This run uses the ASAP7 PDK with modified .lib files. The gates' delay, capacitance and power values were changed, so the results differ from those of the original ASAP7. The other PDK files (.lef, .gds, wire RC) are unchanged.

## config.mk

```make
export PLATFORM = asap7
export DESIGN_NAME = dcache_snoop_responder
export DESIGN_NICKNAME = d
export VERILOG_FILES = /design/src/rtl/dcache_snoop_responder.sv
export SDC_FILE = /design/constraint.sdc
export NUM_CORES = 1
export LEC_CHECK = 0
export BUFFER_PORTS_ARGS = -buffer_cell BUFx2_ASAP7_75t_R
export CAP_MARGIN = 5
export CORE_MARGIN = 1
export CORE_UTILIZATION = 35
export CORNER = WC
export DETAILED_ROUTE_END_ITERATION = 10
export GPL_TIMING_DRIVEN = 0
export PLACE_DENSITY = 0.58
export SYNTH_ARGS = -nofsm -noshare
export SYNTH_HDL_FRONTEND = slang
export SYNTH_SLANG_ARGS = --single-unit
export WC_NLDM_LIB_FILES = /design/modified/asap7sc7p5t_AO_RVT_SS_nldm_211120.lib /design/modified/asap7sc7p5t_INVBUF_RVT_SS_nldm_220122.lib /design/modified/asap7sc7p5t_OA_RVT_SS_nldm_211120.lib /design/modified/asap7sc7p5t_SIMPLE_RVT_SS_nldm_211120.lib /design/modified/asap7sc7p5t_SEQ_RVT_SS_nldm_220123.lib
```

## constraint.sdc

```tcl
# times in ps, capacitances in fF
create_clock -name CLK -period 855 [get_ports CLK]
set_input_delay 42.75 -clock CLK [delete_from_list [all_inputs] [get_ports CLK]]
set_output_delay 42.75 -clock CLK [all_outputs]
set_load 5 [all_outputs]
```

## src/rtl/dcache_snoop_responder.sv

```systemverilog
// Cache-side MSI snoop agent: looks up the dcache arrays on a coherence snoop,
// forwards a Modified block over dstore/daddr and demotes it to S, and
// invalidates lines on ccinv. Stalls the dcache FSM through snp_busy.
// Optional counters (stat_hits/stat_fwds/stat_invs) under `SNOOP_STATS_EN.
module dcache_snoop_responder #(
   parameter  int unsigned SETS = 8,
   parameter  int unsigned WAYS = 2,
   localparam int unsigned IDXW = $clog2(SETS),
   localparam int unsigned WAYW = $clog2(WAYS),
   localparam int unsigned TAGW = 32 - 3 - IDXW
) (
   input  logic                 CLK,
   input  logic                 nRST,
   input  logic                 ccwait,
   input  logic                 ccinv,
   input  logic [31:0]          ccsnoopaddr,
   input  logic                 dwait,
   output logic [IDXW-1:0]      snp_idx,
   input  logic [WAYS*TAGW-1:0] way_tag,
   input  logic [WAYS*2-1:0]    way_state,
   input  logic [WAYS*64-1:0]   way_data,
   output logic                 upd_en,
   output logic [WAYW-1:0]      upd_way,
   output logic [1:0]           upd_state,
   output logic                 snp_cctrans,
   output logic                 snp_drive,
   output logic [31:0]          snp_daddr,
   output logic [31:0]          snp_dstore,
   output logic                 snp_busy
`ifdef SNOOP_STATS_EN
   ,
   output logic [31:0]          stat_hits,
   output logic [31:0]          stat_fwds,
   output logic [31:0]          stat_invs
`endif
);

   localparam int unsigned BLKW = 29;
   localparam logic [1:0] ST_I = 2'b00;
   localparam logic [1:0] ST_S = 2'b01;
   localparam logic [1:0] ST_M = 2'b10;

   typedef enum logic [2:0] {IDLE, LOOKUP, SEND0, SEND1, UPDATE, DRAIN, INV} state_t;

   state_t            state;
   logic [BLKW-1:0]   blk_q;
   logic [BLKW-1:0]   inv_blk_q;
   logic              pend_inv;
   logic [WAYW-1:0]   hit_way_q;

   logic [TAGW-1:0]   tag_a  [WAYS];
   logic [1:0]        st_a   [WAYS];
   logic [63:0]       data_a [WAYS];
   logic              hit_c;
   logic [WAYW-1:0]   hit_way_c;
   logic [1:0]        hit_st_c;
   logic              inv_pend_c;
   logic [BLKW-1:0]   inv_blk_c;
   logic              unused_addr_bits;

   assign unused_addr_bits = ^ccsnoopaddr[2:0];

   // Array index: live snoop address while idle, latched block otherwise
   assign snp_idx = (state == IDLE) ? ccsnoopaddr[IDXW+2:3] : blk_q[IDXW-1:0];

   // Split the flat array buses into per-way views
   always_comb begin
      for (int w = 0; w < int'(WAYS); w++) begin
         tag_a[w]  = way_tag[w*TAGW +: TAGW];
         st_a[w]   = way_state[w*2 +: 2];
         data_a[w] = way_data[w*64 +: 64];
      end
   end

   // Tag match against the latched block; first (lowest) valid way wins
   always_comb begin
      hit_c     = 1'b0;
      hit_way_c = '0;
      hit_st_c  = ST_I;
      for (int w = 0; w < int'(WAYS); w++) begin
         if (!hit_c && st_a[w] != ST_I && tag_a[w] == blk_q[BLKW-1:IDXW]) begin
            hit_c     = 1'b1;
            hit_way_c = WAYW'(w);
            hit_st_c  = st_a[w];
         end
      end
   end

   // A ccinv arriving on the exit cycle of UPDATE/DRAIN is serviced directly
   assign inv_pend_c = pend_inv | ccinv;
   assign inv_blk_c  = ccinv ? ccsnoopaddr[31:3] : inv_blk_q;

   // State write strobes, aligned with snp_idx pointing at the line
   always_comb begin
      upd_en    = 1'b0;
      upd_way   = '0;
      upd_state = ST_I;
      if (state == UPDATE) begin
         upd_en    = 1'b1;
         upd_way   = hit_way_q;
         upd_state = ST_S;
      end else if (state == INV) begin
         upd_en    = hit_c;
         upd_way   = hit_way_c;
      end
   end

   // Snoop FSM with registered bus-side outputs
   always_ff @(posedge CLK or negedge nRST) begin
      if (!nRST) begin
         state       <= IDLE;
         blk_q       <= '0;
         inv_blk_q   <= '0;
         pend_inv    <= 1'b0;
         hit_way_q   <= '0;
         snp_cctrans <= 1'b0;
         snp_drive   <= 1'b0;
         snp_daddr   <= '0;
         snp_dstore  <= '0;
         snp_busy    <= 1'b0;
      end else begin
         if (ccinv && state != IDLE) begin
            pend_inv  <= 1'b1;
            inv_blk_q <= ccsnoopaddr[31:3];
         end
         case (state)
            IDLE: begin
               if (ccwait) begin
                  blk_q    <= ccsnoopaddr[31:3];
                  state    <= LOOKUP;
                  snp_busy <= 1'b1;
                  if (ccinv) begin
                     pend_inv  <= 1'b1;
                     inv_blk_q <= ccsnoopaddr[31:3];
                  end
               end else if (ccinv) begin
                  blk_q    <= ccsnoopaddr[31:3];
                  state    <= INV;
                  snp_busy <= 1'b1;
               end
            end
            LOOKUP: begin
               hit_way_q <= hit_way_c;
               if (hit_c && hit_st_c == ST_M) begin
                  state       <= SEND0;
                  snp_cctrans <= 1'b1;
                  snp_drive   <= 1'b1;
                  snp_daddr   <= {blk_q, 3'b000};
                  snp_dstore  <= data_a[hit_way_c][31:0];
               end else begin
                  state <= DRAIN;
               end
            end
            SEND0: begin
               if (!dwait) begin
                  state      <= SEND1;
                  snp_daddr  <= {blk_q, 3'b100};
                  snp_dstore <= data_a[hit_way_q][63:32];
               end
            end
            SEND1: begin
               if (!dwait) begin
                  state       <= UPDATE;
                  snp_cctrans <= 1'b0;
                  snp_drive   <= 1'b0;
                  snp_daddr   <= '0;
                  snp_dstore  <= '0;
               end
            end
            UPDATE, DRAIN: begin
               if (state == UPDATE || !ccwait) begin
                  if (inv_pend_c) begin
                     blk_q <= inv_blk_c;
                     state <= INV;
                  end else begin
                     state    <= IDLE;
                     snp_busy <= 1'b0;
                  end
               end
            end
            INV: begin
               if (ccinv) begin
                  blk_q <= ccsnoopaddr[31:3];
               end else begin
                  pend_inv <= 1'b0;
                  state    <= IDLE;
                  snp_busy <= 1'b0;
               end
            end
            default: begin
               state    <= IDLE;
               snp_busy <= 1'b0;
            end
         endcase
      end
   end

`ifdef SNOOP_STATS_EN
   // Saturating event counters
   always_ff @(posedge CLK or negedge nRST) begin
      if (!nRST) begin
         stat_hits <= '0;
         stat_fwds <= '0;
         stat_invs <= '0;
      end else begin
         if (state == LOOKUP && hit_c && stat_hits != '1) stat_hits <= stat_hits + 32'd1;
         if (state == UPDATE && stat_fwds != '1)          stat_fwds <= stat_fwds + 32'd1;
         if (state == INV && hit_c && stat_invs != '1)    stat_invs <= stat_invs + 32'd1;
      end
   end
`endif

endmodule

```

## asap7_excerpts/config.mk

```make
# Some lines of asap7/config.mk
# The design's config.mk overrides what is set with ?=.
export DONT_USE_CELLS          = *x1p*_ASAP7* *xp*_ASAP7*
export DONT_USE_CELLS          += SDF* ICG*
export IO_PLACER_H             ?= M4
export IO_PLACER_V             ?= M5
export PLACE_DENSITY ?= 0.60
export MIN_ROUTING_LAYER       ?= M2
export MIN_CLK_ROUTING_LAYER   ?= M4
export MAX_ROUTING_LAYER       ?= M7
```

## asap7_excerpts/tech.lef

```lef
# Some lines of asap7/lef/asap7_tech_1x_201209.lef
LAYER M2
  TYPE ROUTING ;
  DIRECTION HORIZONTAL ;
  WIDTH 0.018 ;
  PITCH 0.045 0.036 ;
END M2
LAYER M3
  TYPE ROUTING ;
  DIRECTION VERTICAL ;
  PITCH 0.036 ;
  WIDTH 0.018 ;
END M3
LAYER M4
  TYPE ROUTING ;
  DIRECTION HORIZONTAL ;
  PITCH 0.048 ;
  WIDTH 0.024 ;
END M4
LAYER M5
  TYPE ROUTING ;
  DIRECTION VERTICAL ;
  PITCH 0.048 ;
  WIDTH 0.024 ;
END M5
LAYER M6
  TYPE ROUTING ;
  DIRECTION HORIZONTAL ;
  PITCH 0.064 ;
  WIDTH 0.032 ;
END M6
LAYER M7
  TYPE ROUTING ;
  DIRECTION VERTICAL ;
  PITCH 0.064 ;
  WIDTH 0.032 ;
  TYPE ROUTING ;
  DIRECTION VERTICAL ;
END M7
# Some lines of asap7/lef/asap7sc7p5t_28_R_1x_220121a.lef
SITE asap7sc7p5t
  CLASS CORE ;
  SIZE 0.054 BY 0.270 ;
END asap7sc7p5t
```

## asap7_excerpts/setRC.tcl

```tcl
# Some lines of asap7/setRC.tcl
# kohm/um and fF/um, for estimates until the routed wires are extracted.
set_layer_rc -layer M2 -resistance 4.62311E-02 -capacitance 1.84542E-01
set_layer_rc -layer M3 -resistance 3.63251E-02 -capacitance 1.53955E-01
set_layer_rc -layer M4 -resistance 2.03083E-02 -capacitance 1.89434E-01
set_layer_rc -layer M5 -resistance 1.93005E-02 -capacitance 1.71593E-01
set_layer_rc -layer M6 -resistance 1.18619E-02 -capacitance 1.76146E-01
set_layer_rc -layer M7 -resistance 1.25311E-02 -capacitance 1.47030E-01
set_wire_rc -signal -resistance 3.23151E-02 -capacitance 1.73323E-01
set_wire_rc -clock -resistance 5.13971E-02 -capacitance 1.44549E-01
```

## asap7_excerpts/modified/cells.lib

```liberty
/* modified .lib: these are not the original PDK's values */
/* Excerpt of the modified library that the flow read. Cells: for some kinds of gate, the type with
   the most total area after synthesis of the first run. Some cells of the worst setup path after
   synthesis of the first run are included. Some of that path's arcs have their delay table, with
   only the index points near the path's slews and loads. Where several tables fit an arc's edges,
   the slowest sets its delay; tables that set no delay on this path are left out. The other tables
   are samples, cut to their first index points. All files have the units and conditions of the
   first. Other cells, attributes and tables are omitted. */
/* /design/modified/asap7sc7p5t_AO_RVT_SS_nldm_211120.lib (modified) */
library (asap7sc7p5t_AO_RVT_SS_nldm_211120) {
  delay_model : table_lookup;
  capacitive_load_unit (1,ff);
  leakage_power_unit : "1pW";
  time_unit : "1ps";
  voltage_unit : "1V";
  nom_voltage : 0.63;
  lu_table_template (delay_template_7x7_x1) {
    variable_1 : input_net_transition;
    variable_2 : total_output_net_capacitance;
  }
  power_lut_template (power_template_7x7_x1) {
    variable_1 : input_transition_time;
    variable_2 : total_output_net_capacitance;
  }
  cell (AO21x1_ASAP7_75t_R) {
    area : 0.08748;
    leakage_power () {
      value : 2138.06;
    }
    pin (Y) {
      direction : output;
      function : "(A1 * A2) + (B)";
      max_capacitance : 46.08;
      internal_power () {
        related_pin : "B";
        when : "(!A1 * !A2)";
        rise_power (power_template_7x7_x1) {
          index_1 ("5, 10, 20");
          index_2 ("0.72, 1.44, 2.88");
          values ( \
            "0.0701823, 0.0724846, 0.0742441", \
            "0.0681493, 0.0705407, 0.0724665", \
            "0.0644116, 0.0665275, 0.0689234" \
          );
        }
      }
    }
    pin (A1) {
      direction : input;
      capacitance : 0.509361;
    }
    pin (A2) {
      direction : input;
      capacitance : 0.522969;
    }
    pin (B) {
      direction : input;
      capacitance : 0.52385;
    }
  }
  cell (AO21x2_ASAP7_75t_R) {
    area : 0.10206;
    pin (Y) {
      direction : output;
      function : "(A1 * A2) + (B)";
      max_capacitance : 92.16;
      timing () {
        related_pin : "A2";
        timing_sense : positive_unate;
        timing_type : combinational;
        cell_rise (delay_template_7x7_x1) {
          index_1 ("40, 80, 160");
          index_2 ("2.88, 5.76, 11.52");
          values ( \
            "50.2826, 61.2334, 81.7949", \
            "61.0428, 72.1639, 92.7525", \
            "75.7384, 87.2444, 107.861" \
          );
        }
      }
    }
    pin (A1) {
      direction : input;
      capacitance : 0.509803;
    }
    pin (A2) {
      direction : input;
      capacitance : 0.524389;
    }
    pin (B) {
      direction : input;
      capacitance : 0.524985;
    }
  }
}
/* /design/modified/asap7sc7p5t_INVBUF_RVT_SS_nldm_220122.lib (modified) */
library (asap7sc7p5t_INVBUF_RVT_SS_nldm_211120) {
  lu_table_template (delay_template_7x7_x1) {
    variable_1 : input_net_transition;
    variable_2 : total_output_net_capacitance;
  }
  cell (BUFx2_ASAP7_75t_R) {
    area : 0.0729;
    leakage_power () {
      value : 2432.81;
    }
    pin (Y) {
      direction : output;
      function : "A";
      max_capacitance : 92.16;
    }
    pin (A) {
      direction : input;
      capacitance : 0.66858;
    }
  }
  cell (BUFx6f_ASAP7_75t_R) {
    area : 0.1458;
    pin (Y) {
      direction : output;
      function : "A";
      max_capacitance : 184.32;
      timing () {
        related_pin : "A";
        timing_sense : positive_unate;
        timing_type : combinational;
        cell_rise (delay_template_7x7_x1) {
          index_1 ("40, 80");
          index_2 ("2.88, 5.76");
          values ( \
            "26.4702, 29.4934", \
            "33.9902, 37.1709" \
          );
        }
      }
    }
    pin (A) {
      direction : input;
      capacitance : 1.4774;
    }
  }
  cell (INVx1_ASAP7_75t_R) {
    area : 0.04374;
    leakage_power () {
      value : 1598.18;
    }
    pin (Y) {
      direction : output;
      function : "!A";
      max_capacitance : 46.08;
      timing () {
        related_pin : "A";
        timing_sense : negative_unate;
        timing_type : combinational;
        cell_rise (delay_template_7x7_x1) {
          index_1 ("5, 10, 20");
          index_2 ("0.72, 1.44");
          values ( \
            "13.7117, 20.1802", \
            "16.1536, 22.6666", \
            "20.9898, 27.6397" \
          );
        }
      }
    }
    pin (A) {
      direction : input;
      capacitance : 0.54404;
    }
  }
}
/* /design/modified/asap7sc7p5t_OA_RVT_SS_nldm_211120.lib (modified) */
library (asap7sc7p5t_OA_RVT_SS_nldm_211120) {
  lu_table_template (delay_template_7x7_x1) {
    variable_1 : input_net_transition;
    variable_2 : total_output_net_capacitance;
  }
  cell (OAI22x1_ASAP7_75t_R) {
    area : 0.1458;
    leakage_power () {
      value : 3589.6;
    }
    pin (Y) {
      direction : output;
      function : "(!A1 * !A2) + (!B1 * !B2)";
      max_capacitance : 46.08;
      timing () {
        related_pin : "A1";
        timing_sense : negative_unate;
        timing_type : combinational;
        cell_rise (delay_template_7x7_x1) {
          index_1 ("5, 10, 20");
          index_2 ("0.72, 1.44");
          values ( \
            "14.786, 19.3617", \
            "15.9317, 20.5571", \
            "18.1915, 22.7943" \
          );
        }
      }
    }
    pin (A1) {
      direction : input;
      capacitance : 1.38092;
    }
    pin (A2) {
      direction : input;
      capacitance : 1.57471;
    }
    pin (B1) {
      direction : input;
      capacitance : 1.26024;
    }
    pin (B2) {
      direction : input;
      capacitance : 1.45386;
    }
  }
}
/* /design/modified/asap7sc7p5t_SIMPLE_RVT_SS_nldm_211120.lib (modified) */
library (asap7sc7p5t_SIMPLE_RVT_SS_nldm_211120) {
  lu_table_template (delay_template_7x7_x1) {
    variable_1 : input_net_transition;
    variable_2 : total_output_net_capacitance;
  }
  power_lut_template (power_template_7x7_x1) {
    variable_1 : input_transition_time;
    variable_2 : total_output_net_capacitance;
  }
  cell (AND2x2_ASAP7_75t_R) {
    area : 0.08748;
    leakage_power () {
      value : 2687.57;
    }
    pin (Y) {
      direction : output;
      function : "(A * B)";
      max_capacitance : 92.16;
      internal_power () {
        related_pin : "B";
        rise_power (power_template_7x7_x1) {
          index_1 ("5, 10, 20");
          index_2 ("1.44, 2.88, 5.76");
          values ( \
            "0.113855, 0.118816, 0.123222", \
            "0.112463, 0.117095, 0.121622", \
            "0.109551, 0.113841, 0.118115" \
          );
        }
      }
    }
    pin (A) {
      direction : input;
      capacitance : 0.425121;
    }
    pin (B) {
      direction : input;
      capacitance : 0.465869;
    }
  }
  cell (AND4x1_ASAP7_75t_R) {
    area : 0.10206;
    pin (Y) {
      direction : output;
      function : "(A * B * C * D)";
      max_capacitance : 46.08;
      timing () {
        related_pin : "D";
        timing_sense : positive_unate;
        timing_type : combinational;
        cell_rise (delay_template_7x7_x1) {
          index_1 ("10, 20");
          index_2 ("0.72, 1.44");
          values ( \
            "62.7812, 71.9481", \
            "65.4636, 74.6546" \
          );
        }
      }
    }
    pin (A) {
      direction : input;
      capacitance : 0.525408;
    }
    pin (B) {
      direction : input;
      capacitance : 0.485394;
    }
    pin (C) {
      direction : input;
      capacitance : 0.481944;
    }
    pin (D) {
      direction : input;
      capacitance : 0.500157;
    }
  }
  cell (AND5x2_ASAP7_75t_R) {
    area : 0.2916;
    pin (Y) {
      direction : output;
      function : "(A * B * C * D * E)";
      max_capacitance : 368.64;
      timing () {
        related_pin : "A";
        timing_sense : positive_unate;
        timing_type : combinational;
        cell_rise (delay_template_7x7_x1) {
          index_1 ("10, 20, 40");
          index_2 ("5.76, 11.52, 23.04");
          values ( \
            "87.9482, 117.077, 170.673", \
            "91.2823, 120.428, 174.015", \
            "99.087, 128.205, 181.908" \
          );
        }
      }
    }
    pin (A) {
      direction : input;
      capacitance : 0.884273;
    }
    pin (B) {
      direction : input;
      capacitance : 0.840848;
    }
    pin (C) {
      direction : input;
      capacitance : 0.866699;
    }
    pin (D) {
      direction : input;
      capacitance : 0.837886;
    }
    pin (E) {
      direction : input;
      capacitance : 0.824666;
    }
  }
  cell (NAND2x1_ASAP7_75t_R) {
    area : 0.08748;
    leakage_power () {
      value : 1295.27;
    }
    pin (Y) {
      direction : output;
      function : "(!A) + (!B)";
      max_capacitance : 46.08;
    }
    pin (A) {
      direction : input;
      capacitance : 0.961895;
    }
    pin (B) {
      direction : input;
      capacitance : 0.961422;
    }
  }
  cell (NAND3x2_ASAP7_75t_R) {
    area : 0.2916;
    pin (Y) {
      direction : output;
      function : "(!A) + (!B) + (!C)";
      max_capacitance : 92.16;
      timing () {
        related_pin : "B";
        timing_sense : negative_unate;
        timing_type : combinational;
        cell_rise (delay_template_7x7_x1) {
          index_1 ("80, 160");
          index_2 ("2.88, 5.76, 11.52");
          values ( \
            "66.0313, 82.2643, 108.688", \
            "90.0936, 112.281, 147.194" \
          );
        }
      }
    }
    pin (A) {
      direction : input;
      capacitance : 2.56593;
    }
    pin (B) {
      direction : input;
      capacitance : 2.50564;
    }
    pin (C) {
      direction : input;
      capacitance : 2.29452;
    }
  }
  cell (NOR2x1_ASAP7_75t_R) {
    area : 0.08748;
    leakage_power () {
      value : 1690.66;
    }
    pin (Y) {
      direction : output;
      function : "(!A * !B)";
      max_capacitance : 46.08;
      timing () {
        related_pin : "A";
        timing_sense : negative_unate;
        timing_type : combinational;
        cell_rise (delay_template_7x7_x1) {
          index_1 ("5, 10, 20");
          index_2 ("0.72, 1.44, 2.88");
          values ( \
            "18.1281, 24.1732, 36.1316", \
            "20.2498, 26.3398, 38.3473", \
            "23.9229, 30.0583, 42.1388" \
          );
        }
      }
    }
    pin (A) {
      direction : input;
      capacitance : 0.855587;
    }
    pin (B) {
      direction : input;
      capacitance : 0.869645;
    }
  }
  cell (OR3x1_ASAP7_75t_R) {
    area : 0.08748;
    leakage_power () {
      value : 1526.21;
    }
    pin (Y) {
      direction : output;
      function : "(A) + (B) + (C)";
      max_capacitance : 46.08;
      timing () {
        related_pin : "A";
        timing_sense : positive_unate;
        timing_type : combinational;
        cell_rise (delay_template_7x7_x1) {
          index_1 ("5, 10");
          index_2 ("0.72, 1.44");
          values ( \
            "26.7586, 33.5375", \
            "29.1844, 35.9967" \
          );
        }
      }
    }
    pin (A) {
      direction : input;
      capacitance : 0.691966;
    }
    pin (B) {
      direction : input;
      capacitance : 0.643738;
    }
    pin (C) {
      direction : input;
      capacitance : 0.644394;
    }
  }
  cell (TIEHIx1_ASAP7_75t_R) {
    area : 0.04374;
    leakage_power () {
      value : 2.31347;
    }
    pin (H) {
      direction : output;
      function : "1";
    }
  }
  cell (XOR2x2_ASAP7_75t_R) {
    area : 0.16038;
    leakage_power () {
      value : 7570.52;
    }
    pin (Y) {
      direction : output;
      function : "(A * !B) + (!A * B)";
      max_capacitance : 92.16;
      timing () {
        related_pin : "A";
        timing_sense : negative_unate;
        timing_type : combinational;
        when : "B";
        cell_rise (delay_template_7x7_x1) {
          index_1 ("40, 80, 160");
          index_2 ("1.44, 2.88");
          values ( \
            "62.7549, 69.1606", \
            "72.3224, 78.7234", \
            "85.6696, 92.0795" \
          );
        }
      }
    }
    pin (A) {
      direction : input;
      capacitance : 1.04212;
    }
    pin (B) {
      direction : input;
      capacitance : 1.10842;
    }
  }
}
/* /design/modified/asap7sc7p5t_SEQ_RVT_SS_nldm_220123.lib (modified) */
library (asap7sc7p5t_SEQ_RVT_SS_nldm_220123) {
  lu_table_template (delay_template_7x7) {
    variable_1 : input_net_transition;
    variable_2 : total_output_net_capacitance;
  }
  power_lut_template (passive_power_template_7x1) {
    variable_1 : input_transition_time;
  }
  cell (DFFASRHQNx1_ASAP7_75t_R) {
    area : 0.37908;
    leakage_power () {
      value : 9450.36;
    }
    pin (QN) {
      direction : output;
      function : "IQN";
      max_capacitance : 46.08;
      timing () {
        related_pin : "CLK";
        timing_sense : non_unate;
        timing_type : rising_edge;
        cell_fall (delay_template_7x7) {
          index_1 ("5, 10");
          index_2 ("1.44, 2.88, 5.76, 11.52");
          values ( \
            "117.505, 136.101, 163.022, 205.814", \
            "119.933, 138.532, 165.435, 208.274" \
          );
        }
      }
    }
    pin (CLK) {
      direction : input;
      capacitance : 0.525118;
      internal_power () {
        when : "(!D * !RESETN * !SETN * !QN)";
        rise_power (passive_power_template_7x1) {
          index_1 ("5, 10, 20");
          values ( \
            "0.191041, 0.189626, 0.187385" \
          );
        }
      }
    }
    pin (D) {
      direction : input;
      capacitance : 0.638651;
    }
    pin (RESETN) {
      direction : input;
      capacitance : 0.85187;
    }
    pin (SETN) {
      direction : input;
      capacitance : 1.24196;
    }
    ff (IQN,IQNN) {
      clear : "!SETN";
      clocked_on : "CLK";
      next_state : "!D";
      preset : "!RESETN";
    }
  }
}
```

Results with the modified .lib:
== Cells and area after synthesis of the first run, for the excerpt's cell types ==
Instances and area
  DFFASRHQNx1: count 127, total area 48.143 µm²
  AO21x1: count 125, total area 10.935 µm²
  AND2x2: count 66, total area 5.774 µm²
  XOR2x2: count 35, total area 5.613 µm²
  NOR2x1: count 63, total area 5.511 µm²
  BUFx2: count 73, total area 5.322 µm²
  OAI22x1: count 30, total area 4.374 µm²
  NAND2x1: count 44, total area 3.849 µm²
  INVx1: count 74, total area 3.237 µm²
  AND5x2: count 3, total area 0.875 µm²
  AND4x1: count 8, total area 0.816 µm²
  AO21x2: count 6, total area 0.612 µm²
  BUFx6f: count 4, total area 0.583 µm²
  NAND3x2: count 2, total area 0.583 µm²
  OR3x1: count 6, total area 0.525 µm²
  TIEHIx1: count 1, total area 0.044 µm²
  other types (19): count 250, total area 27.644 µm²
  all cells: count 917, total area 124.440 µm²

== Slew, load and delay along the worst setup path after synthesis of the first run ==
Ideal clock, no wire load.
Launch
  path type: register -> register
  clock arrival at the launching flip-flop: 0.0 ps
Arc by arc
  DFFASRHQNx1: timing arc CLK->QN, edges rise->fall, slew at the input 0.0 ps, fanout 5, output load 5.09 fF, arc delay 154.4 ps, arrival at the output 154.4 ps
  XOR2x2: timing arc A->Y, edges fall->rise, slew at the input 105.8 ps, fanout 1, output load 0.50 fF, arc delay 72.4 ps, arrival at the output 226.8 ps
  AND4x1: timing arc D->Y, edges rise->rise, slew at the input 17.2 ps, fanout 1, output load 0.88 fF, arc delay 66.8 ps, arrival at the output 293.6 ps
  AND5x2: timing arc A->Y, edges rise->rise, slew at the input 35.6 ps, fanout 2, output load 2.99 fF, arc delay 83.4 ps, arrival at the output 376.9 ps
  NAND3x2: timing arc B->Y, edges rise->fall, slew at the input 51.2 ps, fanout 10, output load 8.88 fF, arc delay 55.7 ps, arrival at the output 432.7 ps
  NAND3x2: timing arc B->Y, edges fall->rise, slew at the input 84.6 ps, fanout 3, output load 3.03 fF, arc delay 68.3 ps, arrival at the output 501.0 ps
  AO21x2: timing arc A2->Y, edges rise->rise, slew at the input 72.7 ps, fanout 7, output load 7.66 fF, arc delay 77.0 ps, arrival at the output 577.9 ps
  BUFx6f: timing arc A->Y, edges rise->rise, slew at the input 67.8 ps, fanout 10, output load 5.12 fF, arc delay 34.1 ps, arrival at the output 612.1 ps
  AO32x1: timing arc B1->Y, edges rise->rise, slew at the input 16.5 ps, fanout 1, output load 0.78 fF, arc delay 40.4 ps, arrival at the output 652.4 ps
  BUFx3: timing arc A->Y, edges rise->rise, slew at the input 27.4 ps, fanout 1, output load 0.64 fF, arc delay 22.3 ps, arrival at the output 674.8 ps
End of the path
  arrival time: 674.8 ps
  data required time: 812.3 ps
  slack: 137.5 ps

Results with the modified .lib:
==> results of run 1 <==
## repair_timing
action,in CTS,in global routing
setup endpoints to repair,1,0
setup buffers,35,0
gates resized for setup,0,0
hold endpoints to repair,142,1
hold buffers,95,1
## cell usage after synthesis, types with 3 or more instances
master                   instances
BUFx3_ASAP7_75t_R               34
AND5x2_ASAP7_75t_R               3
BUFx2_ASAP7_75t_R               73
AO21x1_ASAP7_75t_R             125
XOR2x2_ASAP7_75t_R              35
OR2x2_ASAP7_75t_R                5
XOR2x1_ASAP7_75t_R               4
AO221x1_ASAP7_75t_R             34
NOR2x1_ASAP7_75t_R              63
AND3x1_ASAP7_75t_R              44
BUFx6f_ASAP7_75t_R               4
AOI22x1_ASAP7_75t_R              4
AO32x1_ASAP7_75t_R              32
DFFASRHQNx1_ASAP7_75t_R        127
AOI21x1_ASAP7_75t_R              6
OAI21x1_ASAP7_75t_R              3
INVx1_ASAP7_75t_R               74
OAI22x1_ASAP7_75t_R             30
OA211x2_ASAP7_75t_R             32
OA21x2_ASAP7_75t_R              42
OR3x1_ASAP7_75t_R                6
AO21x2_ASAP7_75t_R               6
AND4x1_ASAP7_75t_R               8
AND2x2_ASAP7_75t_R              66
NAND2x1_ASAP7_75t_R             44
## power groups by stage
stage / Combinational (mW) / Clock (mW) / Sequential, mW
after global routing: 0.704 / 0.138 / 0.237
final: 0.674 / 0.131 / 0.234
after CTS: 0.676 / 0.133 / 0.234
after floorplan: 0.510 / 0 / 0.245
after detailed placement: 0.620 / 0 / 0.258
after global placement: 0.618 / 0 / 0.258
## sequential cells by signal, summed over array words and instances (netlist names)
| register | cells |
|---|---|
| blk_q | 29 |
| inv_blk_q | 29 |
| snp_daddr | 30 |
| state | 3 |
| snp_busy | 1 |
| hit_way_q | 1 |
| snp_drive | 1 |
| pend_inv | 1 |
| snp_dstore | 32 |
## worst max-delay path by stage
stage / start / end / cells past startpoint
floorplan: blk_q[27] / snp_dstore[30] / 9
global placement: blk_q[27] / snp_dstore[17] / 9
detailed placement: blk_q[26] / snp_dstore[27] / 9
CTS: blk_q[9] / upd_way / 10
global route: blk_q[9] / upd_way / 10
finish: blk_q[9] / upd_way / 10
## worst max-delay path, stage by stage (launching register included)
cell	delay, ps
DFFASRHQNx1_ASAP7_75t_R	140
BUFx2_ASAP7_75t_R	43
XOR2x2_ASAP7_75t_R	52
AND4x1_ASAP7_75t_R	69
AND3x1_ASAP7_75t_R	84
NAND3x2_ASAP7_75t_R	67
NAND2x2_ASAP7_75t_R	49
BUFx2_ASAP7_75t_R	51
OA21x2_ASAP7_75t_R	41
NOR2x1_ASAP7_75t_R	18
BUFx2_ASAP7_75t_R	43
## placed cells by master, fill, tap and decap left out, types with 4 or more instances in the layout
cell	count
BUFx6f_ASAP7_75t_R	5
OR2x2_ASAP7_75t_R	5
AO32x1_ASAP7_75t_R	32
BUFx8_ASAP7_75t_R	4
AOI21x1_ASAP7_75t_R	6
NOR2x1_ASAP7_75t_R	63
OR3x1_ASAP7_75t_R	6
TIEHIx1_ASAP7_75t_R	127
BUFx10_ASAP7_75t_R	16
NAND2x1_ASAP7_75t_R	44
XOR2x1_ASAP7_75t_R	4
AND3x1_ASAP7_75t_R	44
AO21x1_ASAP7_75t_R	125
INVx1_ASAP7_75t_R	77
BUFx3_ASAP7_75t_R	49
OAI22x1_ASAP7_75t_R	30
AO21x2_ASAP7_75t_R	6
OA211x2_ASAP7_75t_R	32
OA21x2_ASAP7_75t_R	42
BUFx2_ASAP7_75t_R	476
AO221x1_ASAP7_75t_R	34
DFFASRHQNx1_ASAP7_75t_R	127
AOI22x1_ASAP7_75t_R	4
AND4x1_ASAP7_75t_R	8
AND2x2_ASAP7_75t_R	66
XOR2x2_ASAP7_75t_R	35
## cell families after synthesis
kind of cell / after synthesis
XOR/XNOR: 39
AO/OA/AOI/OAI: 318
buffers and inverters: 185
other: 2
flip-flops: 127
AND/OR/NAND/NOR: 246
## layer usage
layer | track usage | wire length (um)
M2 | 0.2395 | 1449
M3 | 0.2024 | 1742
M4 | 0.04083 | 468
M5 | 0.03187 | 161
M6 | 0 | 0
M7 | 0 | 0
## cell type report
cell class,instances,share of cell area
Multi-Input combinational cell,603,0.3760
Sequential cell,127,0.2824
Timing Repair Buffer,421,0.1860
Buffer,111,0.05209
Tie cell,130,0.03336
Clock buffer,21,0.02386
Tap cell,138,0.02361
Inverter,74,0.01899
Clock inverter,9,0.003678
## per-stage QoR
step,hold WS (ps),cells,area (sq um),utilization
CTS,3.003,1633,170.4,0.4867
global placement,75.79,1471,155.1,0.4429
detailed placement,31.43,1473,156.0,0.4456
global route,5.398,1634,170.5,0.4869
floorplan,5.745,1045,130.0,-
finish,10.61,1634,170.5,0.4869
==> impl_summary.log, run 1 <==
[metrics] adder-cell share of the synthesized area: 0
[metrics] startpoint of the worst register-to-register path: blk_q[16]
[metrics] sequential standard cell area: around 48 sq um
[metrics] worst r2r path cells: 10
[metrics] data required time at the worst endpoint: around 810 ps
[metrics] standard-cell row count: 69
[metrics] area fraction in and, or, nand and nor cells after synthesis: 0.1838
[metrics] DR pass1 iterations: 4
[metrics] crit share post-route: 0.9575
[metrics] main combinational cell family by area after synthesis: compound AO/OA/AOI/OAI gates
[metrics] max cap viols: 0
[metrics] Die W: around 21 um
[metrics] Total Routed Length: about 3800 um
[metrics] Slew HR: 0.3332
[metrics] average wire length per cell after detail routing: 2.338 um
[metrics] reported net switching power: approximately 0.47 mW
[metrics] grt ovf: 0
[metrics] clock slew at the register clock pins of the worst setup and hold paths: around 18 ps
[metrics] Final Hold Violating Endpoints: 0
[metrics] post-layout total power: 1.039 mW
[metrics] Pleak: approximately 2700 nW
[metrics] clock group share of total power: 0.126
[metrics] Combinational Power Share: 0.649
[metrics] global-route wire length before repair: between 5000 and 6000 um
[metrics] number of routed nets with antenna violations: 0
[metrics] worst-case setup margin in the final layout: ~36 ps
[metrics] # setup viols final: 0
[metrics] buffers from clock root to sink, at most: 2
[metrics] DRC viols: 0
[metrics] Antenna Cells: 0
[metrics] Endpoint, Worst Hold: blk_q[4]
[metrics] fraction of synthesized cell area in xor and xnor cells: 0.05073
[metrics] Placer Congestion: 0.5822
[metrics] commonest register cell after synthesis: DFFASRHQNx1_ASAP7_75t_R
[metrics] largest area contributor in the synthesized netlist: DFFASRHQNx1_ASAP7_75t_R
[metrics] reg2reg setup slack: 77 ps
[metrics] max frequency: around 1.2 GHz
[metrics] Tmin final: roughly 820 ps
[metrics] number of fill cells: just under 2000
[metrics] worst clock skew: about 8.6 ps
[metrics] share of total power consumed by net switching: 0.4522
[metrics] Layout area overhead: 36.99%
[metrics] maximum level of the CTS H-tree: 4
[metrics] Placeable Area: 350.1 sq um
[metrics] starting density of the core: 0.3554
[metrics] Port-buffer cells: between 200 and 300
[metrics] VDD IR-drop max: about 1.8 mV
[metrics] total area of multi-input combinational cells: between 60 and 70 sq um
[metrics] clk root buf: BUFx4_ASAP7_75t_R
[metrics] type of the worst setup path: reg -> out
[metrics] iteration-0 DRC count of the detailed router: ~270
[metrics] average vias per placed instance: ~6.9
[metrics] Setup TNS Final: 0 ps
[metrics] startpoint type of the worst setup path: flip-flop
[metrics] share of layout cells above drive strength 1: 0.5053
[metrics] sequential cell area fraction in the yosys report: 0.3869
[metrics] Worst Path Max Fanout: 10
[metrics] PD cells: about 6100 nW/um^2
[metrics] flip-flop and latch count after synthesis: between 100 and 150
[metrics] maximum number of pins on one net before global-route repair: between 50 and 60
[metrics] total half-perimeter wirelength after legalization and detailed placement: approximately 2900 um
[metrics] number of instances on the worst hold path: 5
[metrics] boundary pin count: approximately 300
[metrics] synthesized cell area: 124.4 sq um
[metrics] Compound-Gate Fraction of Synth Area: 0.2805
[metrics] area share of the largest cell type after synthesis: 0.3869
[metrics] CP Data Arrival Time: ~780 ps
[metrics] count of warnings emitted by yosys: 1
[metrics] via count: around 11000
[metrics] number of instances in the synthesized netlist: slightly above 900
[metrics] slew at the pin closest to its max-slew limit: between 200 and 250 ps
[metrics] Num Clock Sinks: around 130
[metrics] min-delay src: ccsnoopaddr[7]
[metrics] pre-CTS WS: between 40 and 50 ps
[metrics] number of CTS-inserted buffers: 17
[metrics] endpoint of the worst-slack reg-to-reg timing path: snp_dstore[25]
[metrics] via count of the first global-routing pass: roughly 10000
[metrics] CTS tree: done
[metrics] overall routing resource usage: 0.1049
[metrics] top post-synthesis cells by area: DFFASRHQNx1_ASAP7_75t_R (39%), AO21x1_ASAP7_75t_R (8.8%), AND2x2_ASAP7_75t_R (4.6%), XOR2x2_ASAP7_75t_R (4.5%), NOR2x1_ASAP7_75t_R (4.4%)
[metrics] post-synthesis cell type count: 35
[metrics] vertical die dimension: between 20 and 25 um
[metrics] run status: finished, final reports clean
[metrics] die area: ~430 sq um
[metrics] mean area per synthesized cell: roughly 0.14 sq um
[metrics] share of total power in sequential cells: 0.225
[metrics] share of flip-flops with an asynchronous set or reset: 1.000
[metrics] number of pins with negative max-slew slack in the final report: 0
[metrics] net count reported at finish: approximately 1700
[metrics] RSZ-0062 raised after global routing: false
[metrics] endpoint class of the critical path: primary output
[metrics] Min-Delay Path Class: in -> reg
[metrics] worst skew pair latency: 112 ps
[metrics] P_int: about 0.57 mW
No activity file was read; power rests on OpenSTA's default activity.
==> run 2, diff against run 1 <==
--- a/config.mk
+++ b/config.mk
@@ -9,4 +9,6 @@
 export CAP_MARGIN = 5
+export CELL_PAD_IN_SITES_DETAIL_PLACEMENT = 0
+export CELL_PAD_IN_SITES_GLOBAL_PLACEMENT = 2
 export CORE_MARGIN = 1
-export CORE_UTILIZATION = 35
+export CORE_UTILIZATION = 34
 export CORNER = WC
@@ -14,3 +16,3 @@
 export GPL_TIMING_DRIVEN = 0
-export PLACE_DENSITY = 0.58
+export PLACE_DENSITY = 0.82
 export SYNTH_ARGS = -nofsm -noshare
--- a/constraint.sdc
+++ b/constraint.sdc
@@ -4,2 +4,2 @@
 set_output_delay 42.75 -clock CLK [all_outputs]
-set_load 5 [all_outputs]
+set_load 2 [all_outputs]
Results with the modified .lib:
==> impl_summary.log, run 2 (synthesis gave the netlist of run 1 again) <==
[metrics] run status: finished, final reports clean (unchanged)
[metrics] Final Hold Violating Endpoints: 0 (unchanged)
[metrics] commonest non-fill, non-tap cell in the layout: BUFx2_ASAP7_75t_R (unchanged)
[metrics] Total Routed Length: 3878 um (was 3821 um)
[metrics] type of the worst setup path: reg -> out (unchanged)
[metrics] number of buffer and inverter instances along the worst setup path: 2 (was 3)
[metrics] average vias per placed instance: 6.845 (was 6.871)
[metrics] via count of the first global-routing pass: 10214 (was 10261)
[metrics] register with the most flip-flops: snp_dstore (unchanged)
[metrics] data required time at the worst endpoint: 812 ps (about the same)
[metrics] VDD IR-drop max: 1.945 mV (was 1.821 mV)
[metrics] share of total power in sequential cells: 0.231 (was 0.225)
[metrics] CTS tree: done (unchanged)
[metrics] die area: 446.5 sq um (was 434.9 sq um)
[metrics] Pleak: 2741 nW (was 2686 nW)
[metrics] boundary pin count: 295 (unchanged)
[metrics] average wire length per cell after detail routing: 2.359 um (was 2.338 um)
[metrics] Min-Delay Path Class: in -> reg (unchanged)
[metrics] Layout area overhead: 38.56% (was 36.99%)
[metrics] vertical die dimension: 21.13 um (was 20.86 um)
[metrics] clock group share of total power: 0.138 (was 0.126)
[metrics] share of total power consumed by net switching: 0.4374 (was 0.4522)
[metrics] slew at the pin closest to its max-slew limit: 167.5 ps (was 213.4 ps)
[metrics] DR pass1 iterations: 4 (unchanged)
[metrics] Placer Congestion: 0.5691 (was 0.5822)
[metrics] reg2reg setup slack: 80 ps (was 77 ps)
[metrics] maximum level of the CTS H-tree: 4 (unchanged)
[metrics] Slew HR: 0.4766 (was 0.3332)
[metrics] overall routing resource usage: 0.1041 (was 0.1049)
[metrics] CP Data Arrival Time: 771 ps (was 776 ps)
[metrics] starting density of the core: 0.3454 (was 0.3554)
[metrics] clock slew at the register clock pins of the worst setup and hold paths: 23 ps (was 18 ps)
[metrics] Combinational Power Share: 0.631 (was 0.649)
[metrics] RSZ-0062 raised after global routing: false (unchanged)
[metrics] startpoint type of the worst setup path: flip-flop (unchanged)
[metrics] iteration-0 DRC count of the detailed router: 231 (was 266)
[metrics] placed cell areas: 156.5 sq um (was 156.0 sq um)
[metrics] Setup TNS Final: 0 ps (unchanged)
[metrics] Antenna Cells: 0 (unchanged)
[metrics] Tmin final: 814.2 ps (was 818.7 ps)
[metrics] most prevalent standard cell on the critical path: BUFx2_ASAP7_75t_R (unchanged)
[metrics] Placeable Area: 360.3 sq um (was 350.1 sq um)
[metrics] number of flip-flops under the largest register name: 32 (unchanged)
[metrics] top flop regs: snp_dstore: 32 flops, snp_daddr: 30 flops (unchanged)
[metrics] DRC viols: 0 (unchanged)
[metrics] number of CTS-inserted buffers: 17 (unchanged)
[metrics] crit path max-delay cell type: DFFASRHQNx1_ASAP7_75t_R (unchanged)
[metrics] number of pins with negative max-slew slack in the final report: 0 (unchanged)
[metrics] max cap viols: 0 (unchanged)
[metrics] crit share post-route: 0.9523 (was 0.9575)
[metrics] Worst path top cell family by delay: simple AND/OR/NAND/NOR gates (unchanged)
[metrics] endpoint class of the critical path: primary output (unchanged)
[metrics] Worst Path Max Fanout: 10 (unchanged)
[metrics] cell area after layout: 172.4 sq um (was 170.5 sq um)
[metrics] Final Hold Slack: 8.955 ps (was 10.61 ps)
[metrics] worst clock skew: 8.409 ps (was 8.638 ps)
[metrics] # setup viols final: 0 (unchanged)
[metrics] Num Clock Sinks: 127 (unchanged)
[metrics] P_int: 0.5649 mW (was 0.5662 mW)
[metrics] number of fill cells: 2057 (was 1944)
[metrics] Die W: 21.13 um (was 20.86 um)
[metrics] net count reported at finish: 1712 (was 1706)
[metrics] total half-perimeter wirelength after legalization and detailed placement: 2955 um (was 2874 um)
[metrics] global-route wire length before repair: 5807 um (was 5662 um)
[metrics] commonest non-fill, non-tap cells in the layout: BUFx2_ASAP7_75t_R (477), DFFASRHQNx1_ASAP7_75t_R (127), TIEHIx1_ASAP7_75t_R (127) (was BUFx2_ASAP7_75t_R (476), DFFASRHQNx1_ASAP7_75t_R (127), TIEHIx1_ASAP7_75t_R (127))
[metrics] cell-by-cell trace of the critical path: XOR2x2, AND4x1, AND5x2, NAND3x2, NAND2x2, BUFx2, OA21x2, NOR2x1, BUFx2 (was BUFx2, XOR2x2, AND4x1, AND3x1, NAND3x2, NAND2x2, BUFx2, OA21x2, NOR2x1, BUFx2)
[metrics] grt ovf: 0 (unchanged)
[metrics] Critical Path Max Stage Delay: 154 ps (was 140 ps)
[metrics] buffers from clock root to sink, at most: 2 (unchanged)
[metrics] worst skew pair latency: 113 ps (was 112 ps)
[metrics] reported net switching power: 0.4414 mW (was 0.4697 mW)
[metrics] PD cells: 5852 nW/um^2 (was 6093 nW/um^2)
[metrics] max frequency: 1.228 GHz (was 1.222 GHz)
[metrics] number of routed nets with antenna violations: 0 (unchanged)
[metrics] via count: 11253 (was 11227)
[metrics] clk root buf: BUFx4_ASAP7_75t_R (unchanged)
[metrics] standard-cell row count: 70 (was 69)
[metrics] share of layout cells above drive strength 1: 0.5100 (was 0.5053)
[metrics] maximum number of pins on one net before global-route repair: 47 (was 56)
[metrics] Port-buffer cells: 288 (unchanged)
run 2: changes by cell type in the layout (fill, tap and decap cells not counted), moves of 2 or more:
cell	change
INVx6_ASAP7_75t_R	+4
BUFx3_ASAP7_75t_R	+3
INVx1_ASAP7_75t_R	-3
INVx3_ASAP7_75t_R	-3
INVx5_ASAP7_75t_R	+3
BUFx8_ASAP7_75t_R	-2
CKINVDCx8_ASAP7_75t_R	+2
run 2: stage by stage:
stage                     setup slack [ps]  std cells  utilization  total power, mW
after floorplan                      138.1       1045            -           0.7121
after global placement               42.99       1473       0.4306           0.8352
after detailed placement             44.68       1476       0.4343           0.8382
after CTS                            2.951       1640       0.4778            1.012
after global routing                 10.60       1644       0.4786            1.050
final                                40.81       1644       0.4786            1.009
run 2: metal layers:
| metal | track usage | wire length [um] | up-vias |
|---|---|---|---|
| M2 | 0.2488 | 1540 | 6104 |
| M3 | 0.1955 | 1759 | 804 |
| M6 | 0 | 0 | 0 |
| M4 | 0.03485 | 415 | 157 |
| M5 | 0.03270 | 163 | 0 |
| M7 | 0 | 0 | - |
| M1 | - | - | 4188 |
run 2: final cells by class:
type                       instances  area [sq um]  share of cell area
inverter                          74         3.237             0.01877
buffer                           111         8.879             0.05150
sequential                       127         48.14              0.2792
timing repair buffer             427         32.63              0.1892
clock buffer                      18         3.543             0.02055
tap                              140         4.082             0.02368
tie                              130         5.686             0.03298
multi-input combinational        603         64.09              0.3717
clock inverter                    14         2.129             0.01235
run 2: worst paths after layout:
path,startpoint,end,depth (start not counted)
setup / recovery,blk_q[11],upd_way,9
hold / removal,ccsnoopaddr[21],blk_q[18],5
setup reg to reg,blk_q[12],snp_dstore[29],10
hold reg to reg,snp_daddr[5],snp_daddr[5],1
max in group asynchronous,nRST,snp_dstore[7],6
min in group asynchronous,nRST,inv_blk_q[7],6
run 2: repair_timing:
| action | 4_1_cts | 5_1_grt |
|---|---|---|
| endpoints found under the setup margin | 1 | 1 |
| hold endpoints to repair | 188 | 0 |
| pin swaps | 0 | 1 |
| setup buffers | 36 | 4 |
| hold buffers | 96 | 0 |
run 2: power by group through the flow:
stage | clock network, mW | logic, mW | registers (mW)
final | 0.140 | 0.636 | 0.233
after global routing | 0.147 | 0.667 | 0.236
after CTS | 0.142 | 0.637 | 0.234
after detailed placement | 0 | 0.579 | 0.259
after global placement | 0 | 0.576 | 0.259
after floorplan | 0 | 0.467 | 0.245
run 2: worst min-delay path, delay by kind of cell:
kind / cells / cell delay [ps]
and+or+nand+nor: 1 / 23
AOI/OAI and AO/OA: 2 / 43
buffers and inverters: 2 / 42
==> run 3, diff against run 2 <==
Settings changed: CORE_UTILIZATION 34 to 35, PLACE_DENSITY 0.82 to 0.84.
Clock period 855 ps to 1045 ps, I/O delays scaled along.
Results with the modified .lib:
==> impl_summary.log, run 3 (synthesis gave the netlist of run 1 again) <==
[metrics] standard-cell row count: 69 (was 70)
[metrics] number of fill cells: 1947 (was 2057)
[metrics] clock slew at the register clock pins of the worst setup and hold paths: 20 ps (was 23 ps)
[metrics] number of cells upsized or downsized after cts: 0
[metrics] Final Hold Violating Endpoints: 0 (unchanged)
[metrics] number of pins with negative max-slew slack in the final report: 0 (unchanged)
[metrics] Pleak: 2604 nW (was 2741 nW)
[metrics] grt ovf: 0 (unchanged)
[metrics] vertical die dimension: 20.86 um (was 21.13 um)
[metrics] max cap viols: 0 (unchanged)
[metrics] Worst Path Max Fanout: 10 (unchanged)
[metrics] number of routed nets with antenna violations: 0 (unchanged)
[metrics] worst clock skew: 6.830 ps (was 8.409 ps)
[metrics] # setup viols final: 0 (unchanged)
[metrics] top flop regs: snp_dstore: 32 flops, snp_daddr: 30 flops (unchanged)
[metrics] M2 wire length: 1474 um (was 1540 um)
[metrics] crit share post-route: 0.8676
[metrics] post-layout total power: 0.7938 mW (was 1.009 mW)
[metrics] run status: finished, final reports clean (unchanged)
[metrics] commonest non-fill, non-tap cell in the layout: BUFx2_ASAP7_75t_R (unchanged)
[metrics] type of the worst setup path: reg -> out (unchanged)
[metrics] Critical Path Max Stage Delay: 175 ps (was 154 ps)
[metrics] Setup TNS Final: 0 ps (unchanged)
[metrics] Total Routed Length: 3807 um (was 3878 um)
[metrics] Min-Delay Path Class: in -> async (was in -> reg)
[metrics] Layout area overhead: 33.23% (was 38.56%)
[metrics] average wire length per cell after detail routing: 2.428 um (was 2.359 um)
[metrics] DR pass1 iterations: 4 (unchanged)
[metrics] cell-by-cell trace of the critical path: XOR2x1, AND4x1, AND5x2, AND5x2, NAND2x2, BUFx2, OA21x2, NOR2x1, BUFx2 (was XOR2x2, AND4x1, AND5x2, NAND3x2, NAND2x2, BUFx2, OA21x2, NOR2x1, BUFx2)
[metrics] sequential standard cell area: 48.14 sq um (unchanged)
[metrics] routed wl M3: 1756 um (was 1759 um)
[metrics] Placeable Area: 350.1 sq um (was 360.3 sq um)
[metrics] endpoint class of the critical path: primary output (unchanged)
[metrics] number of flip-flops under the largest register name: 32 (unchanged)
[metrics] Num Clock Sinks: 127 (unchanged)
[metrics] slew at the pin closest to its max-slew limit: 174.6 ps (was 167.5 ps)
[metrics] reg2reg setup slack: 225 ps (was 80 ps)
[metrics] CP Data Arrival Time: 854 ps (was 771 ps)
[metrics] overall routing resource usage: 0.1045 (was 0.1041)
[metrics] share of layout cells above drive strength 1: 0.4832 (was 0.5100)
[metrics] average vias per placed instance: 7.007 (was 6.845)
[metrics] PD cells: 4788 nW/um^2 (was 5852 nW/um^2)
[metrics] buffers from clock root to sink, at most: 2 (unchanged)
[metrics] via count of the first global-routing pass: 10083 (was 10214)
[metrics] global-route wire length before repair: 5629 um (was 5807 um)
[metrics] net count reported at finish: 1638 (was 1712)
[metrics] total half-perimeter wirelength after legalization and detailed placement: 3004 um (was 2955 um)
[metrics] VDD IR-drop max: 1.605 mV (was 1.945 mV)
[metrics] max frequency: around 1.1 GHz
[metrics] crit path max-delay cell type: DFFASRHQNx1_ASAP7_75t_R (unchanged)
[metrics] maximum level of the CTS H-tree: 4 (unchanged)
[metrics] startpoint type of the worst setup path: flip-flop (unchanged)
[metrics] boundary pin count: 295 (unchanged)
[metrics] number of CTS-inserted buffers: 17 (unchanged)
[metrics] commonest non-fill, non-tap cells in the layout: BUFx2_ASAP7_75t_R (423), DFFASRHQNx1_ASAP7_75t_R (127), TIEHIx1_ASAP7_75t_R (127) (was BUFx2_ASAP7_75t_R (477), DFFASRHQNx1_ASAP7_75t_R (127), TIEHIx1_ASAP7_75t_R (127))
[metrics] DRC viols: 0 (unchanged)
[metrics] data required time at the worst endpoint: 993 ps (was 812 ps)
[metrics] maximum number of pins on one net before global-route repair: 55 (was 47)
[metrics] iteration-0 DRC count of the detailed router: 215 (was 231)
[metrics] die area: 434.9 sq um (was 446.5 sq um)
[metrics] register with the most flip-flops: snp_dstore (unchanged)
[metrics] Slew HR: 0.4544 (was 0.4766)
[metrics] Antenna Cells: 0 (unchanged)
[metrics] Placer Congestion: 0.5755 (was 0.5691)
[metrics] RSZ-0062 raised after global routing: false (unchanged)
[metrics] via count: 10987 (was 11253)
[metrics] total area of multi-input combinational cells: 64.09 sq um (unchanged)
[metrics] CTS tree: done (unchanged)
[metrics] Port-buffer cells: 288 (unchanged)
[metrics] Tmin final: 906.7 ps
[metrics] starting density of the core: 0.3554 (was 0.3454)
[metrics] Die W: 20.86 um (was 21.13 um)
[metrics] routed wire length on M4: 411 um (was 415 um)
[metrics] worst skew pair latency: 111 ps (was 113 ps)
[metrics] clk root buf: BUFx4_ASAP7_75t_R (unchanged)
[run 3: cell count changes in the layout (fill, tap and decap cells not counted), sizes merged]
cell and delta:
BUF -75, INV +2, CKINVDC -1
[run 3: layer usage]
| layer | GRT usage | up-vias | part of all wire |
|---|---|---|---|
| M7 | 0 | - | 0 |
| M5 | 0.03065 | 0 | 0.043 |
| M4 | 0.03588 | 179 | 0.11 |
| M2 | 0.2420 | 5992 | 0.39 |
| M1 | - | 4040 | - |
| M3 | 0.2033 | 776 | 0.46 |
| M6 | 0 | 0 | 0 |
[run 3: worst paths after layout]
kind | start | to | depth (start not counted)
min in group CLK | ccinv | pend_inv | 3
worst max register to register | blk_q[13] | snp_dstore[23] | 9
worst min register to register | snp_daddr[5] | snp_daddr[5] | 1
max in group asynchronous | nRST | inv_blk_q[17] | 5
worst min-delay path | nRST | inv_blk_q[27] | 4
worst max-delay path | blk_q[25] | upd_way | 9
[run 3: power by group]
part,leakage (nW),internal [mW],switching [mW]
Combinational,1770,0.231,0.244
Clock,141,0.0496,0.0581
Sequential,695,0.162,0.0467
[run 3: critical path: cells and delay by family (launching register included)]
family,cells,cell delay (ps)
DFF,1,175
AOI/OAI and AO/OA,1,42
and+or+nand+nor,5,369
buffers and inverters,2,88
xor gates and xnor gates,1,61
[run 3: area by class of cell]
class / instances / area share
Inverter: 74 / 0.01952
Clock buffer: 17 / 0.02031
Timing Repair Buffer: 353 / 0.1601
Buffer: 111 / 0.05356
Tap cell: 138 / 0.02427
Tie cell: 130 / 0.03430
Multi-Input combinational cell: 603 / 0.3866
Clock inverter: 15 / 0.01099
Sequential cell: 127 / 0.2904
[run 3: metrics by stage]
step / std cells / hold slack, ps / utilization / cell area [sq um] / setup slack, ps
3_5_place_dp: 1473 / 40.43 / 0.4456 / 156.0 / 234.0
2_1_floorplan: 1045 / 15.25 / - / 130.0 / 328.1
4_1_cts: 1568 / 1.878 / 0.4736 / 165.8 / 131.7
6_report: 1568 / 5.603 / 0.4736 / 165.8 / 138.3
5_1_grt: 1568 / 0.7157 / 0.4736 / 165.8 / 107.2
3_3_place_gp: 1471 / 85.69 / 0.4429 / 155.1 / 236.3
[run 3: timing repair]
item	4_1_cts	5_1_grt
hold buffers	63	0
endpoints found under the hold margin	186	0
setup buffers	0	0
